File: src/rtl/bcd_pkg.sv
// Shared types and sizing for the binary-to-BCD conversion controller.
package bcd_pkg;
    localparam int NDIG    = 8;
    localparam int ACC_DIG = 10;
    localparam int ITER    = 32;
    localparam int ACC_W   = ACC_DIG * 4;

    typedef enum logic [1:0] {
        IDLE  = 2'd0,
        SHIFT = 2'd1,
        DONE  = 2'd2
    } state_t;
endpackage

File: src/rtl/bcd_add3_stage.sv
// Combinational double-dabble correction: every BCD digit >= 5 gets +3 before the shift.
module bcd_add3_stage
    import bcd_pkg::*;
(
    input  logic [ACC_W-1:0] i_acc,
    output logic [ACC_W-1:0] o_acc
);

    for (genvar g = 0; g < ACC_DIG; g++) begin : g_dig
        logic [3:0] w_dig;
        assign w_dig = i_acc[g*4 +: 4];
        assign o_acc[g*4 +: 4] = (w_dig >= 4'd5) ? (w_dig + 4'd3) : w_dig;
    end

endmodule

File: src/rtl/bcd_convert_ctrl.sv
// Two-requester round-robin front end feeding a 32-iteration double-dabble converter.
//   state | meaning
//   IDLE  | arbitrate and accept one binary value
//   SHIFT | one add-3/shift iteration per cycle, 32 in total
//   DONE  | result held on out_* until the consumer takes it
module bcd_convert_ctrl
    import bcd_pkg::*;
#(
    parameter bit OVF_SAT = 1'b0
)
(
    input  logic        clk,
    input  logic        rst_n,
    input  logic        req0_valid,
    input  logic [31:0] req0_data,
    output logic        req0_ready,
    input  logic        req1_valid,
    input  logic [31:0] req1_data,
    output logic        req1_ready,
    output logic        out_valid,
    input  logic        out_ready,
    output logic [31:0] out_bcd,
    output logic        out_ovf,
    output logic        out_src
);

    state_t             r_state;
    logic [ACC_W-1:0]   r_acc;
    logic [31:0]        r_data;
    logic [5:0]         r_iter;
    logic               r_src;
    logic               r_last;

    logic               w_idle;
    logic               w_grant1;
    logic [ACC_W-1:0]   w_corr;
    logic [ACC_W-1:0]   w_next_acc;
    logic               w_next_ovf;
    logic               w_last_iter;

    // r_last = 1 means requester 1 was served last, so requester 0 wins a tie.
    assign w_idle     = (r_state == IDLE) && rst_n;
    assign w_grant1   = req1_valid && (!req0_valid || !r_last);
    assign req0_ready = w_idle && req0_valid && !w_grant1;
    assign req1_ready = w_idle && w_grant1;

    bcd_add3_stage u_add3 (
        .i_acc (r_acc),
        .o_acc (w_corr)
    );

    assign w_next_acc  = {w_corr[ACC_W-2:0], r_data[31]};
    assign w_next_ovf  = |w_next_acc[ACC_W-1:NDIG*4];
    assign w_last_iter = (r_iter == 6'(ITER - 1));

    always_ff @(posedge clk) begin
        if (!rst_n) begin
            r_state   <= IDLE;
            r_acc     <= '0;
            r_data    <= '0;
            r_iter    <= '0;
            r_src     <= 1'b0;
            r_last    <= 1'b1;
            out_valid <= 1'b0;
            out_bcd   <= '0;
            out_ovf   <= 1'b0;
            out_src   <= 1'b0;
        end else begin
            case (r_state)
                IDLE: begin
                    if (req0_ready || req1_ready) begin
                        r_data  <= req1_ready ? req1_data : req0_data;
                        r_src   <= req1_ready;
                        r_last  <= req1_ready;
                        r_acc   <= '0;
                        r_iter  <= '0;
                        r_state <= SHIFT;
                    end
                end
                SHIFT: begin
                    r_acc  <= w_next_acc;
                    r_data <= {r_data[30:0], 1'b0};
                    r_iter <= r_iter + 6'd1;
                    // Outputs are taken from the final iteration's value so they are registered on DONE entry.
                    if (w_last_iter) begin
                        r_state   <= DONE;
                        out_valid <= 1'b1;
                        out_ovf   <= w_next_ovf;
                        out_bcd   <= (OVF_SAT && w_next_ovf) ? 32'h9999_9999 : w_next_acc[31:0];
                        out_src   <= r_src;
                    end
                end
                DONE: begin
                    if (out_ready) begin
                        out_valid <= 1'b0;
                        r_state   <= IDLE;
                    end
                end
                default: r_state <= IDLE;
            endcase
        end
    end

endmodule

File: config.mk
export PLATFORM = ihp-sg13g2
export DESIGN_NAME = bcd_convert_ctrl
export DESIGN_NICKNAME = d
export VERILOG_FILES = /design/src/rtl/bcd_pkg.sv /design/src/rtl/bcd_add3_stage.sv /design/src/rtl/bcd_convert_ctrl.sv
export SDC_FILE = /design/constraint.sdc
export NUM_CORES = 1
export LEC_CHECK = 0
export BUFFER_PORTS_ARGS = -buffer_cell sg13g2_buf_2
export CAP_MARGIN = 20
export CORE_MARGIN = 25
export CORE_UTILIZATION = 60
export CTS_CLUSTER_SIZE = 4
export DETAILED_ROUTE_END_ITERATION = 8
export GPL_ROUTABILITY_DRIVEN = 1
export PLACE_DENSITY_LB_ADDON = 0.25
export SLEW_MARGIN = 20
export SYNTH_ARGS = -nofsm -noshare
export SYNTH_HDL_FRONTEND = slang
export SYNTH_HIERARCHICAL = 1
export SYNTH_SLANG_ARGS = --single-unit
File: constraint.sdc
create_clock -name clk -period 1.9 [get_ports clk]
set_input_delay 0 -clock clk [delete_from_list [all_inputs] [get_ports clk]]
set_output_delay 0 -clock clk [all_outputs]
set_load 0.005 [all_outputs]
==> results of run 1 <==
-- layer usage --
layer | vias to the layer above | share of wire (%) | GRT usage (%)
Metal5 | - | 0.021 | 0
Metal4 | 4 | 9.1 | 1.16
Metal3 | 422 | 39 | 14.3
Metal2 | 3079 | 52 | 28.3
Metal1 | 3211 | - | -
-- stage by stage --
step                area [sq um]  TNS, ns
finish                     16100        0
global route               16100  -0.0357
CTS                        16000        0
detailed placement         13300        0
global placement           13300        0
floorplan                  12500        0
-- critical path: stages, from the launching register on --
cell and delay, ns:
sg13g2_dfrbpq_1 0.22, sg13g2_buf_2 0.13, sg13g2_nor2_2 0.11, sg13g2_and4_1 0.19, sg13g2_buf_2 0.15, sg13g2_buf_1 0.18
sg13g2_mux2_1 0.21, sg13g2_dlygate4sd3_1 0.41, sg13g2_o21ai_1 0.12
-- flip-flops by register name, summed over array words and instances (netlist names) --
register   cells
r_acc         40
out_bcd       32
r_data        32
r_iter         6
r_state        2
out_ovf        1
out_src        1
out_valid      1
r_last         1
r_src          1
-- cell type report --
cell class                 instances  area (sq um)  area share [%]
sequential                       117          5730            35.7
multi-input combinational        548          5200            32.4
timing repair buffer             249          2670            16.6
clock buffer                      49          1500            9.36
tie                              117           849            5.29
clock inverter                    11          59.9           0.373
inverter                           9          50.8           0.316
-- path summary, 6_finish.rpt --
check             start         end  slack (ns)  cells past startpoint
min               rst_n   r_iter[0]        0.22                      4
max          r_state[0]  r_data[14]        0.06                      8
max reg2reg  r_state[0]  r_data[14]        0.06                      8
min reg2reg   r_data[2]   r_data[2]        0.29                      2
-- power by group through the flow --
stage	registers, mW	clock network (mW)	logic, mW
finish	3.46	3.49	0.458
floorplan	3.46	0	0.220
CTS	3.45	3.50	0.410
global placement	3.47	0	0.290
detailed placement	3.47	0	0.303
global route	3.46	3.64	0.493
-- what timing repair did --
action | CTS | global route
endpoints found under the hold margin | 39 | 0
setup endpoints to repair | 0 | 26
hold buffers | 70 | 0
resized for setup | 0 | 9
==> impl_table.tex, run 1 <==
\begin{tabular}{lr}
\hline
Metric & Value \\
\hline
\multicolumn{2}{l}{\textbf{Status}} \\
Outcome & finished with violations \\
Violations in the final reports & max-fanout violations \\
\multicolumn{2}{l}{\textbf{Floorplan}} \\
Initial Utilization & 61.7\% \\
Row Count & 36 \\
Core area & 0.0189 sq mm \\
Die outline height & 189 um \\
I/O pin count & 106 \\
Die outline width & 189 um \\
Number of tap cells added at floorplan & 0 \\
DIE AREA & 0.0358 sq mm \\
\multicolumn{2}{l}{\textbf{STA}} \\
Endpoints failing hold & 0 \\
Clock skew after layout & 0.00892 ns \\
Worst Setup Slack, final & 0.0573 ns \\
Max Freq & 0.543 GHz \\
Worst slew margin & 85.3\% \\
Final count of pins violating max slew & 0 \\
Shortest period the worst path allows & 1.84 ns \\
Slew @ Worst Pin & 0.369 ns \\
Portion of the clock cycle consumed by the worst path in the final layout & 97.0\% \\
Final Hold Slack & 0.219 ns \\
Max-fanout violation count & 1 \\
Final setup violation count & 0 \\
\multicolumn{2}{l}{\textbf{Power}} \\
Clock network power share & 47.2\% \\
VDD IR max & 7010 uV \\
Switching power of the nets & 1.25 mW \\
Int Pwr & 6.15 mW \\
Final Total Pwr & 7.41 mW \\
P per Cell Area & 461 mW/mm\^{}2 \\
Sequential share of power & 46.7\% \\
Static Leak & 325 nW \\
Logic pwr share & 6.2\% \\
Switch share & 16.9\% \\
\multicolumn{2}{l}{\textbf{Routing}} \\
Routed via count & 6716 \\
Routed wire length on Metal3 & 11.1 mm \\
Metal4 wirelength from detailed routing & 2.58 mm \\
Metal2 wire length & 14.5 mm \\
DRC errors left & 0 \\
Per-cell routed wire length & 25.6 um \\
Post-route antenna net violation count & 0 \\
Post-Route WL & 28.2 mm \\
Detailed Routing Iterations Pass 1 & 5 \\
Starting DRC count in detailed routing & 718 \\
Post-detailed-route via-to-cell ratio & 6.11 \\
\multicolumn{2}{l}{\textbf{CTS}} \\
\# clock sinks & 117 \\
Maximum clock insertion buffer count & 3 \\
Clock input transition at the sequential cells of the worst setup and hold paths & 0.02 ns \\
Library cell used as clock root buffer & sg13g2\_buf\_8 \\
Clock tree from TritonCTS & done \\
Number of H-tree levels & 5 \\
Buffer count from post-CTS setup fixing & 0 \\
Clock latency reported for the late side of the worst-skew pair & 0.37 ns \\
CTS Buf Count & 49 \\
\multicolumn{2}{l}{\textbf{Worst setup path}} \\
Worst setup EP type & register \\
Crit path launch type & register \\
Critical path class & reg -> reg \\
Largest fanout on the critical path & 8 \\
Crit path DAT & 2.07 ns \\
Required time at the worst-slack endpoint & 2.12 ns \\
\multicolumn{2}{l}{\textbf{Cells and area}} \\
Number of standard cells in the final layout excluding fillers & 1100 \\
\# fillers & 606 \\
Synth-to-layout area growth & 38.0\% \\
Final core occ & 85.1\% \\
Most frequent cells in the layout & sg13g2\_nor2\_1 (125), sg13g2\_dfrbpq\_1 (117), sg13g2\_tiehi (117), sg13g2\_buf\_2 (114), sg13g2\_o21ai\_1 (112) \\
Share of final-layout standard cells stronger than drive strength 1 & 16.0\% \\
Most common cell after layout, fill and taps aside & sg13g2\_nor2\_1 \\
Number of antenna repair diodes & 0 \\
Layout Nets & 1160 \\
\multicolumn{2}{l}{\textbf{Place}} \\
HPWL after detailed placement & 17.4 mm \\
Final weighted congestion in routability-driven placement & 0.555 \\
Placed instance count & 970 \\
Pre-CTS setup slack & 0.381 ns \\
Count of input and output buffers & 105 \\
\multicolumn{2}{l}{\textbf{Min path}} \\
Hold Crit Class & in -> reg \\
\multicolumn{2}{l}{\textbf{Yosys}} \\
Area of the mapped netlist & 0.0116 sq mm \\
Syn\_area\_per\_cell & 16.0 sq um \\
Synth Warn \# & 4 \\
Synthesized instance count & 726 \\
\multicolumn{2}{l}{\textbf{GRT}} \\
Overall routing resource usage & 10.5\% \\
Antenna violations before repair & 0 \\
Global-route wire length before repair & 44.0 mm \\
Largest net degree at the start of global routing & 17 \\
Vias in the first global route & 6453 \\
Total global routing overflow & 0 \\
\multicolumn{2}{l}{\textbf{Flow run}} \\
Max-capacitance violation count & 0 \\
\hline
\end{tabular}
(Power assumes the default switching activity.)
==> inputs of run 2 (changes only) <==
clock period = 2.3 ns   (was 1.9 ns; I/O delays follow)
==> run 2 against run 1 <==
  * The flow still finishes with violations (max-fanout violations)
  * Final area decreased by 0.54%
  * Setup slack improved by 0.096 ns
  * Clock power decreased by 17%
  * Hold slack improved by 0.047 ns
  * Global-route usage increased by 0.10 points
  * Critical path depth unchanged
  * Maximum frequency decreased by 14%
  * Clock-buffer cell count unchanged
  * Non-clock buffer count decreased by 9
  * First-iteration DRC count decreased by 6.8%
  * Register-to-register slack improved by 0.096 ns
  * Critical endpoint is now r_data[0]
  * Sequential share of layout area increased by 0.19 points
==> impl_table.tex, run 2 (synthesized netlist as in run 1, its figures left out) <==
\begin{tabular}{lr}
\hline
Metric & Value \\
\hline
\multicolumn{2}{l}{\textbf{Cells and area}} \\
Largest registers in the final layout & r\_acc x40, out\_bcd x32, r\_data x32 \\
Synth-to-layout area growth & 37.3\% \\
Flip-flop count of the largest register, all copies and words added & 40 (unchanged) \\
Share of final-layout standard cells stronger than drive strength 1 & 15.1\% (-0.88 points) \\
Most common cell after layout, fill and taps aside & sg13g2\_nor2\_1 \\
\# fillers & 622 (+2.6\%) \\
Register area & 0.00573 sq mm (unchanged) \\
Most frequent cells in the layout & sg13g2\_nor2\_1 (125), sg13g2\_dfrbpq\_1 (117), sg13g2\_tiehi (117), sg13g2\_o21ai\_1 (112), sg13g2\_buf\_2 (105) \\
Layout Nets & 1151 (-0.78\%) \\
Area occupied by multi-input gates & 0.00520 sq mm (unchanged) \\
Register with the most flip-flops & r\_acc \\
Number of antenna repair diodes & 0 (unchanged) \\
\multicolumn{2}{l}{\textbf{STA}} \\
Endpoints failing hold & 0 (unchanged) \\
Max-fanout violation count & 1 (unchanged) \\
Shortest period the worst path allows & 2.15 ns (+0.304 ns) \\
Final count of pins violating max slew & 0 (unchanged) \\
Portion of the clock cycle consumed by the worst path in the final layout & 93.3\% (-3.7 points) \\
Final setup violation count & 0 (unchanged) \\
Max Freq & 0.466 GHz (-14\%) \\
Clock skew after layout & 0.00587 ns (-0.00304 ns) \\
Slew @ Worst Pin & 0.403 ns (+0.0336 ns) \\
Final setup TNS & 0 ns (unchanged) \\
Worst slew margin & 83.9\% (-1.3 points) \\
Unrepaired setup endpoints after global routing & false \\
\multicolumn{2}{l}{\textbf{Floorplan}} \\
Initial Utilization & 61.7\% (unchanged) \\
DIE AREA & 0.0358 sq mm (unchanged) \\
I/O pin count & 106 (unchanged) \\
Core area & 0.0189 sq mm (unchanged) \\
Die outline width & 189 um (unchanged) \\
Die outline height & 189 um (unchanged) \\
Number of tap cells added at floorplan & 0 (unchanged) \\
Row Count & 36 (unchanged) \\
\multicolumn{2}{l}{\textbf{GRT}} \\
Global-route wire length before repair & 43.9 mm (-0.25\%) \\
Most used routing layer & Metal2 \\
Global Route Metal4 Usage & 1.18\% (+0.025 points) \\
Largest net degree at the start of global routing & 17 (unchanged) \\
Vias in the first global route & 6437 (-0.25\%) \\
Global-route Metal2 utilization & 28.9\% (+0.56 points) \\
Total global routing overflow & 0 (unchanged) \\
Overall routing resource usage & 10.6\% (+0.10 points) \\
GR Layer Usage Metal3 & 14.2\% (-0.096 points) \\
Antenna violations before repair & 0 (unchanged) \\
\multicolumn{2}{l}{\textbf{Worst setup path}} \\
Capturing point of the worst reg2reg path & r\_data[0] \\
Required time at the worst-slack endpoint & 2.55 ns (+0.43 ns) \\
Largest fanout on the critical path & 8 (unchanged) \\
Setup slack of the worst register-to-register path & 0.15 ns (+0.10 ns) \\
Crit path DAT & 2.39 ns (+0.32 ns) \\
Critical path class & reg -> reg \\
Worst setup EP type & register \\
Worst Reg-to-Reg Cells & 8 (unchanged) \\
Critical path origin & r\_state[0] \\
Crit path launch type & register \\
Crit Reg-Reg Startpoint & r\_state[0] \\
\multicolumn{2}{l}{\textbf{Place}} \\
Final weighted congestion in routability-driven placement & 0.551 (-0.74\%) \\
Count of input and output buffers & 105 (unchanged) \\
HPWL after detailed placement & 17.1 mm (-1.6\%) \\
\multicolumn{2}{l}{\textbf{Flow run}} \\
Max-capacitance violation count & 0 (unchanged) \\
\multicolumn{2}{l}{\textbf{Routing}} \\
Starting DRC count in detailed routing & 669 (-6.8\%) \\
Post-Route WL & 28.6 mm (+1.7\%) \\
Routed wire length on Metal3 & 11.1 mm (+0.60\%) \\
Routed via count & 6628 (-1.3\%) \\
Post-route antenna net violation count & 0 (unchanged) \\
DRC errors left & 0 (unchanged) \\
Metal4 wirelength from detailed routing & 2.65 mm (+2.9\%) \\
Metal2 wire length & 14.9 mm (+2.4\%) \\
Post-detailed-route via-to-cell ratio & 6.08 (-0.50\%) \\
Detailed Routing Iterations Pass 1 & 4 (-1) \\
Per-cell routed wire length & 26.3 um (+2.6\%) \\
\multicolumn{2}{l}{\textbf{CTS}} \\
Number of H-tree levels & 5 (unchanged) \\
\# clock sinks & 117 (unchanged) \\
Buffer count from post-CTS setup fixing & 0 (unchanged) \\
Clock tree from TritonCTS & done \\
Clock latency reported for the late side of the worst-skew pair & 0.36 ns (about the same) \\
Maximum clock insertion buffer count & 3 (unchanged) \\
CTS Buf Count & 49 (unchanged) \\
Library cell used as clock root buffer & sg13g2\_buf\_8 \\
Clock input transition at the sequential cells of the worst setup and hold paths & 0.03 ns (about the same) \\
\multicolumn{2}{l}{\textbf{Min path}} \\
Capture endpoint of the worst hold path & r\_state[1] \\
Hold Crit Class & in -> reg \\
Worst Hold Depth & 5 (+1) \\
Hold Startpoint & out\_ready \\
\multicolumn{2}{l}{\textbf{Status}} \\
Violations in the final reports & max-fanout violations \\
Outcome & finished with violations \\
\multicolumn{2}{l}{\textbf{Power}} \\
Final Total Pwr & 6.13 mW (-17\%) \\
VDD IR max & 3240 uV (-54\%) \\
Static Leak & 325 nW (-0.16\%) \\
P per Cell Area & 384 mW/mm\^{}2 (-17\%) \\
\hline
\end{tabular}
==> run 2: layout make-up <==
class | count | share of cell area [%]
Sequential cell | 117 | 35.9
Multi-Input combinational cell | 548 | 32.5
Timing Repair Buffer | 240 | 16.2
Clock buffer | 49 | 9.41
Tie cell | 117 | 5.31
Clock inverter | 11 | 0.375
Inverter | 9 | 0.318
==> run 2: worst max-delay path by stage <==
stage	slack (ns)	cells after the start	to
after floorplan	1.26	7	r_data[10]
after detailed placement	0.58	6	out_bcd[7]
after CTS	0.23	8	r_data[0]
final	0.15	8	r_data[0]
after global placement	0.70	6	out_bcd[5]
after global routing	0.05	8	r_data[8]
==> run 2: critical path: stages, from the launching register on <==
cell                  delay, ns
sg13g2_dfrbpq_1            0.19
sg13g2_buf_1               0.16
sg13g2_nor2_2              0.14
sg13g2_and4_1              0.27
sg13g2_buf_1               0.19
sg13g2_mux2_1              0.21
sg13g2_dlygate4sd3_1       0.40
sg13g2_o21ai_1             0.09
sg13g2_dlygate4sd3_1       0.38
==> run 2: per-layer routing <==
metal	up-vias	part of all wire, %
Metal3	393	39
Metal1	3181	-
Metal4	6	9.3
Metal2	3048	52
Metal5	-	0.024
==> run 2: report_power, final <==
part           internal [mW]  switching, mW
clock                   2.07          0.831
sequential              2.83         0.0280
combinational          0.185          0.190
total                   5.08           1.05
==> run 2: repair_timing <==
item,in CTS,in global routing
resized for setup,0,1
setup endpoints to repair,0,1
endpoints found under the hold margin,39,0
hold buffers,72,0
==> run 2: metrics by stage <==
step                cells  instance area, sq um  utilization, %  worst slack [ns]  hold slack, ns
floorplan             842                 12500               -              1.26           0.151
global placement      959                 13200            70.1             0.696           0.230
detailed placement    959                 13200            70.1             0.583           0.232
CTS                  1091                 16000            84.6             0.231           0.249
global route         1091                 16000            84.7            0.0523           0.270
finish               1091                 16000            84.7             0.154           0.266
==> inputs of run 3 (changes only) <==
CORE_UTILIZATION = 50   (was 60)
==> run 3 against run 2 <==
  * Sequential power hardly changed
  * Core utilization is 13 points lower
  * Combinational power is 5% lower
  * Clock-buffer cell count stayed put
  * Largest power group unchanged
  * Hold slack better by 0.010 ns
  * The flow still finishes with violations (max-fanout violations)
  * Global-route usage is 2.7 points lower
  * Clock power hardly changed
  * Critical path depth is 1 higher
  * Critical path type unchanged
  * Highest routed layer is now Metal4
  * Final cell count is 0.64% higher
  * Setup slack worse by 0.069 ns
==> impl_table.tex, run 3 (synthesized netlist as in run 1, its figures left out) <==
\begin{tabular}{lr}
\hline
Metric & Value \\
\hline
\multicolumn{2}{l}{\textbf{Status}} \\
Outcome & finished with violations \\
Violations in the final reports & max-fanout violations \\
\multicolumn{2}{l}{\textbf{Routing}} \\
Post-Route WL & 24.6 mm (-14\%) \\
DRC errors left & 0 (unchanged) \\
Per-cell routed wire length & 22.4 um (-15\%) \\
Starting DRC count in detailed routing & 372 (-44\%) \\
Post-route antenna net violation count & 0 (unchanged) \\
Metal4 wirelength from detailed routing & 740 um (-72\%) \\
Metal2 wire length & 13.3 mm (-11\%) \\
Detailed Routing Iterations Pass 1 & 4 (unchanged) \\
Post-detailed-route via-to-cell ratio & 5.54 (-8.8\%) \\
Routed via count & 6082 (-8.2\%) \\
Top Metal Used & Metal4 \\
Routed wire length on Metal3 & 10.6 mm (-4.9\%) \\
\multicolumn{2}{l}{\textbf{STA}} \\
Max Freq & 0.451 GHz (-3.1\%) \\
Max-fanout violation count & 1 (unchanged) \\
Clock skew after layout & 0.00322 ns (-0.00265 ns) \\
Shortest period the worst path allows & 2.22 ns (+0.0695 ns) \\
Endpoints failing hold & 0 (unchanged) \\
Portion of the clock cycle consumed by the worst path in the final layout & 96.3\% (+3.0 points) \\
Unrepaired setup endpoints after global routing & false \\
Final setup violation count & 0 (unchanged) \\
Slew @ Worst Pin & 0.370 ns (-0.0325 ns) \\
Final Hold Slack & 0.276 ns (+0.0104 ns) \\
Final count of pins violating max slew & 0 (unchanged) \\
Worst slew margin & 85.2\% (+1.3 points) \\
Final setup TNS & 0 ns (unchanged) \\
\multicolumn{2}{l}{\textbf{Worst setup path}} \\
Critical path class & reg -> reg \\
Largest incremental delay on the critical path & 0.39 ns (about the same) \\
Slowest cell on the critical path & sg13g2\_dlygate4sd3\_1 \\
Worst setup EP type & register \\
Largest fanout on the critical path & 7 (-1) \\
Setup slack of the worst register-to-register path & 0.08 ns (-0.07 ns) \\
Worst Reg-to-Reg Cells & 9 (+1) \\
Critical Path, Cell by Cell & buf\_1 > nor2\_2 > and4\_2 > buf\_1 > buf\_4 > mux2\_1 > dlygate4sd3\_1 > o21ai\_1 > dlygate4sd3\_1 \\
Crit path launch type & register \\
Crit path DAT & 2.46 ns (+0.07 ns) \\
Capturing point of the worst reg2reg path & r\_data[0] \\
Required time at the worst-slack endpoint & 2.54 ns (about the same) \\
Crit Reg-Reg Startpoint & r\_state[0] \\
\multicolumn{2}{l}{\textbf{Cells and area}} \\
Register area & 0.00573 sq mm (unchanged) \\
Synth-to-layout area growth & 37.6\% \\
Register with the most flip-flops & r\_acc \\
Most common cell after layout, fill and taps aside & sg13g2\_nor2\_1 \\
Share of final-layout standard cells stronger than drive strength 1 & 15.1\% (about the same) \\
\# fillers & 982 (+58\%) \\
Layout Nets & 1158 (+0.61\%) \\
Area occupied by multi-input gates & 0.00520 sq mm (about the same) \\
Largest registers in the final layout & r\_acc x40, out\_bcd x32, r\_data x32 \\
Most frequent cells in the layout & sg13g2\_nor2\_1 (125), sg13g2\_dfrbpq\_1 (117), sg13g2\_tiehi (117), sg13g2\_o21ai\_1 (112), sg13g2\_buf\_2 (105) \\
Non-Filler Cell Area, Final & 0.0160 sq mm (+0.24\%) \\
Number of antenna repair diodes & 0 (unchanged) \\
Flip-flop count of the largest register, all copies and words added & 40 (unchanged) \\
\multicolumn{2}{l}{\textbf{GRT}} \\
Antenna violations before repair & 0 (unchanged) \\
Overall routing resource usage & 7.93\% (-2.7 points) \\
Global-route wire length before repair & 39.4 mm (-10\%) \\
Total global routing overflow & 0 (unchanged) \\
Vias in the first global route & 6192 (-3.8\%) \\
Largest net degree at the start of global routing & 17 (unchanged) \\
\multicolumn{2}{l}{\textbf{Min path}} \\
Hold Startpoint & out\_ready \\
Hold Crit Class & in -> reg \\
Capture endpoint of the worst hold path & r\_state[1] \\
Worst Hold Depth & 5 (unchanged) \\
\multicolumn{2}{l}{\textbf{Place}} \\
Count of input and output buffers & 105 (unchanged) \\
Instance area at placement & 0.0133 sq mm (+0.49\%) \\
HPWL after detailed placement & 16.7 mm (-2.5\%) \\
Final weighted congestion in routability-driven placement & 0.554 (+0.53\%) \\
\multicolumn{2}{l}{\textbf{Power}} \\
VDD IR max & 4780 uV (+48\%) \\
P per Cell Area & 379 mW/mm\^{}2 (-1.2\%) \\
Final Total Pwr & 6.07 mW (-0.94\%) \\
Static Leak & 524 nW (+61\%) \\
\multicolumn{2}{l}{\textbf{CTS}} \\
Number of H-tree levels & 5 (unchanged) \\
Clock latency reported for the late side of the worst-skew pair & 0.36 ns (about the same) \\
Clock tree from TritonCTS & done \\
Maximum clock insertion buffer count & 3 (unchanged) \\
CTS Buf Count & 49 (unchanged) \\
Clock input transition at the sequential cells of the worst setup and hold paths & 0.02 ns (about the same) \\
Library cell used as clock root buffer & sg13g2\_buf\_8 \\
Buffer count from post-CTS setup fixing & 0 (unchanged) \\
\# clock sinks & 117 (unchanged) \\
\multicolumn{2}{l}{\textbf{Floorplan}} \\
Row Count & 39 (+8.3\%) \\
Core area & 0.0224 sq mm (+18\%) \\
I/O pin count & 106 (unchanged) \\
DIE AREA & 0.0410 sq mm (+15\%) \\
Die outline height & 203 um (+7.0\%) \\
Number of tap cells added at floorplan & 0 (unchanged) \\
Initial Utilization & 52.1\% (-9.6 points) \\
Die outline width & 203 um (+7.0\%) \\
\multicolumn{2}{l}{\textbf{Flow run}} \\
Max-capacitance violation count & 0 (unchanged) \\
\hline
\end{tabular}
-- run 3: through the flow --
stage | utilization [%] | instances | setup WS (ns)
2_1_floorplan | - | 842 | 1.26
3_3_place_gp | 59.5 | 968 | 0.770
3_5_place_dp | 59.5 | 968 | 0.715
4_1_cts | 71.6 | 1098 | 0.0284
5_1_grt | 71.6 | 1098 | 0.00465
6_report | 71.6 | 1098 | 0.0843
-- run 3: per-layer routing --
layer,vias to the layer above,track usage [%]
Metal3,140,12.0
Metal4,0,0.127
Metal1,3205,-
Metal5,-,0
Metal2,2737,20.5
-- run 3: how the worst max path moves through the flow --
| stage | start | to | cells after the start |
|---|---|---|---|
| 2_1_floorplan | r_state[1] | r_data[10] | 7 |
| 6_report | r_state[0] | r_data[0] | 9 |
| 4_1_cts | r_state[0] | r_data[0] | 9 |
| 3_3_place_gp | r_state[0] | r_data[9] | 7 |
| 3_5_place_dp | r_state[0] | r_data[11] | 7 |
| 5_1_grt | r_state[0] | r_data[0] | 9 |
-- run 3: cell type report --
type / instances / share of cell area, %
Timing Repair Buffer: 247 / 16.4
Tie cell: 117 / 5.30
Clock buffer: 49 / 9.39
Multi-Input combinational cell: 548 / 32.4
Clock inverter: 11 / 0.374
Inverter: 9 / 0.317
Sequential cell: 117 / 35.8
-- run 3: where the power goes --
| part | internal (mW) | total (mW) | switching [mW] |
|---|---|---|---|
| combinational | 0.185 | 0.357 | 0.172 |
| clock | 2.07 | 2.87 | 0.797 |
| sequential | 2.83 | 2.85 | 0.0231 |
| total | 5.08 | 6.07 | 0.992 |
-- run 3: critical path, delay by kind of cell, from the launching register on --
kind	cells	cell delay [ns]
compound gates	1	0.10
buf+inv	5	1.24
flops	1	0.20
mux	1	0.16
simple gates	2	0.39
-- run 3: what timing repair did --
action | in CTS | in global routing
gates resized for setup | 0 | 3
endpoints found under the setup margin | 0 | 1
hold buffers | 70 | 0
hold endpoints to repair | 38 | 0
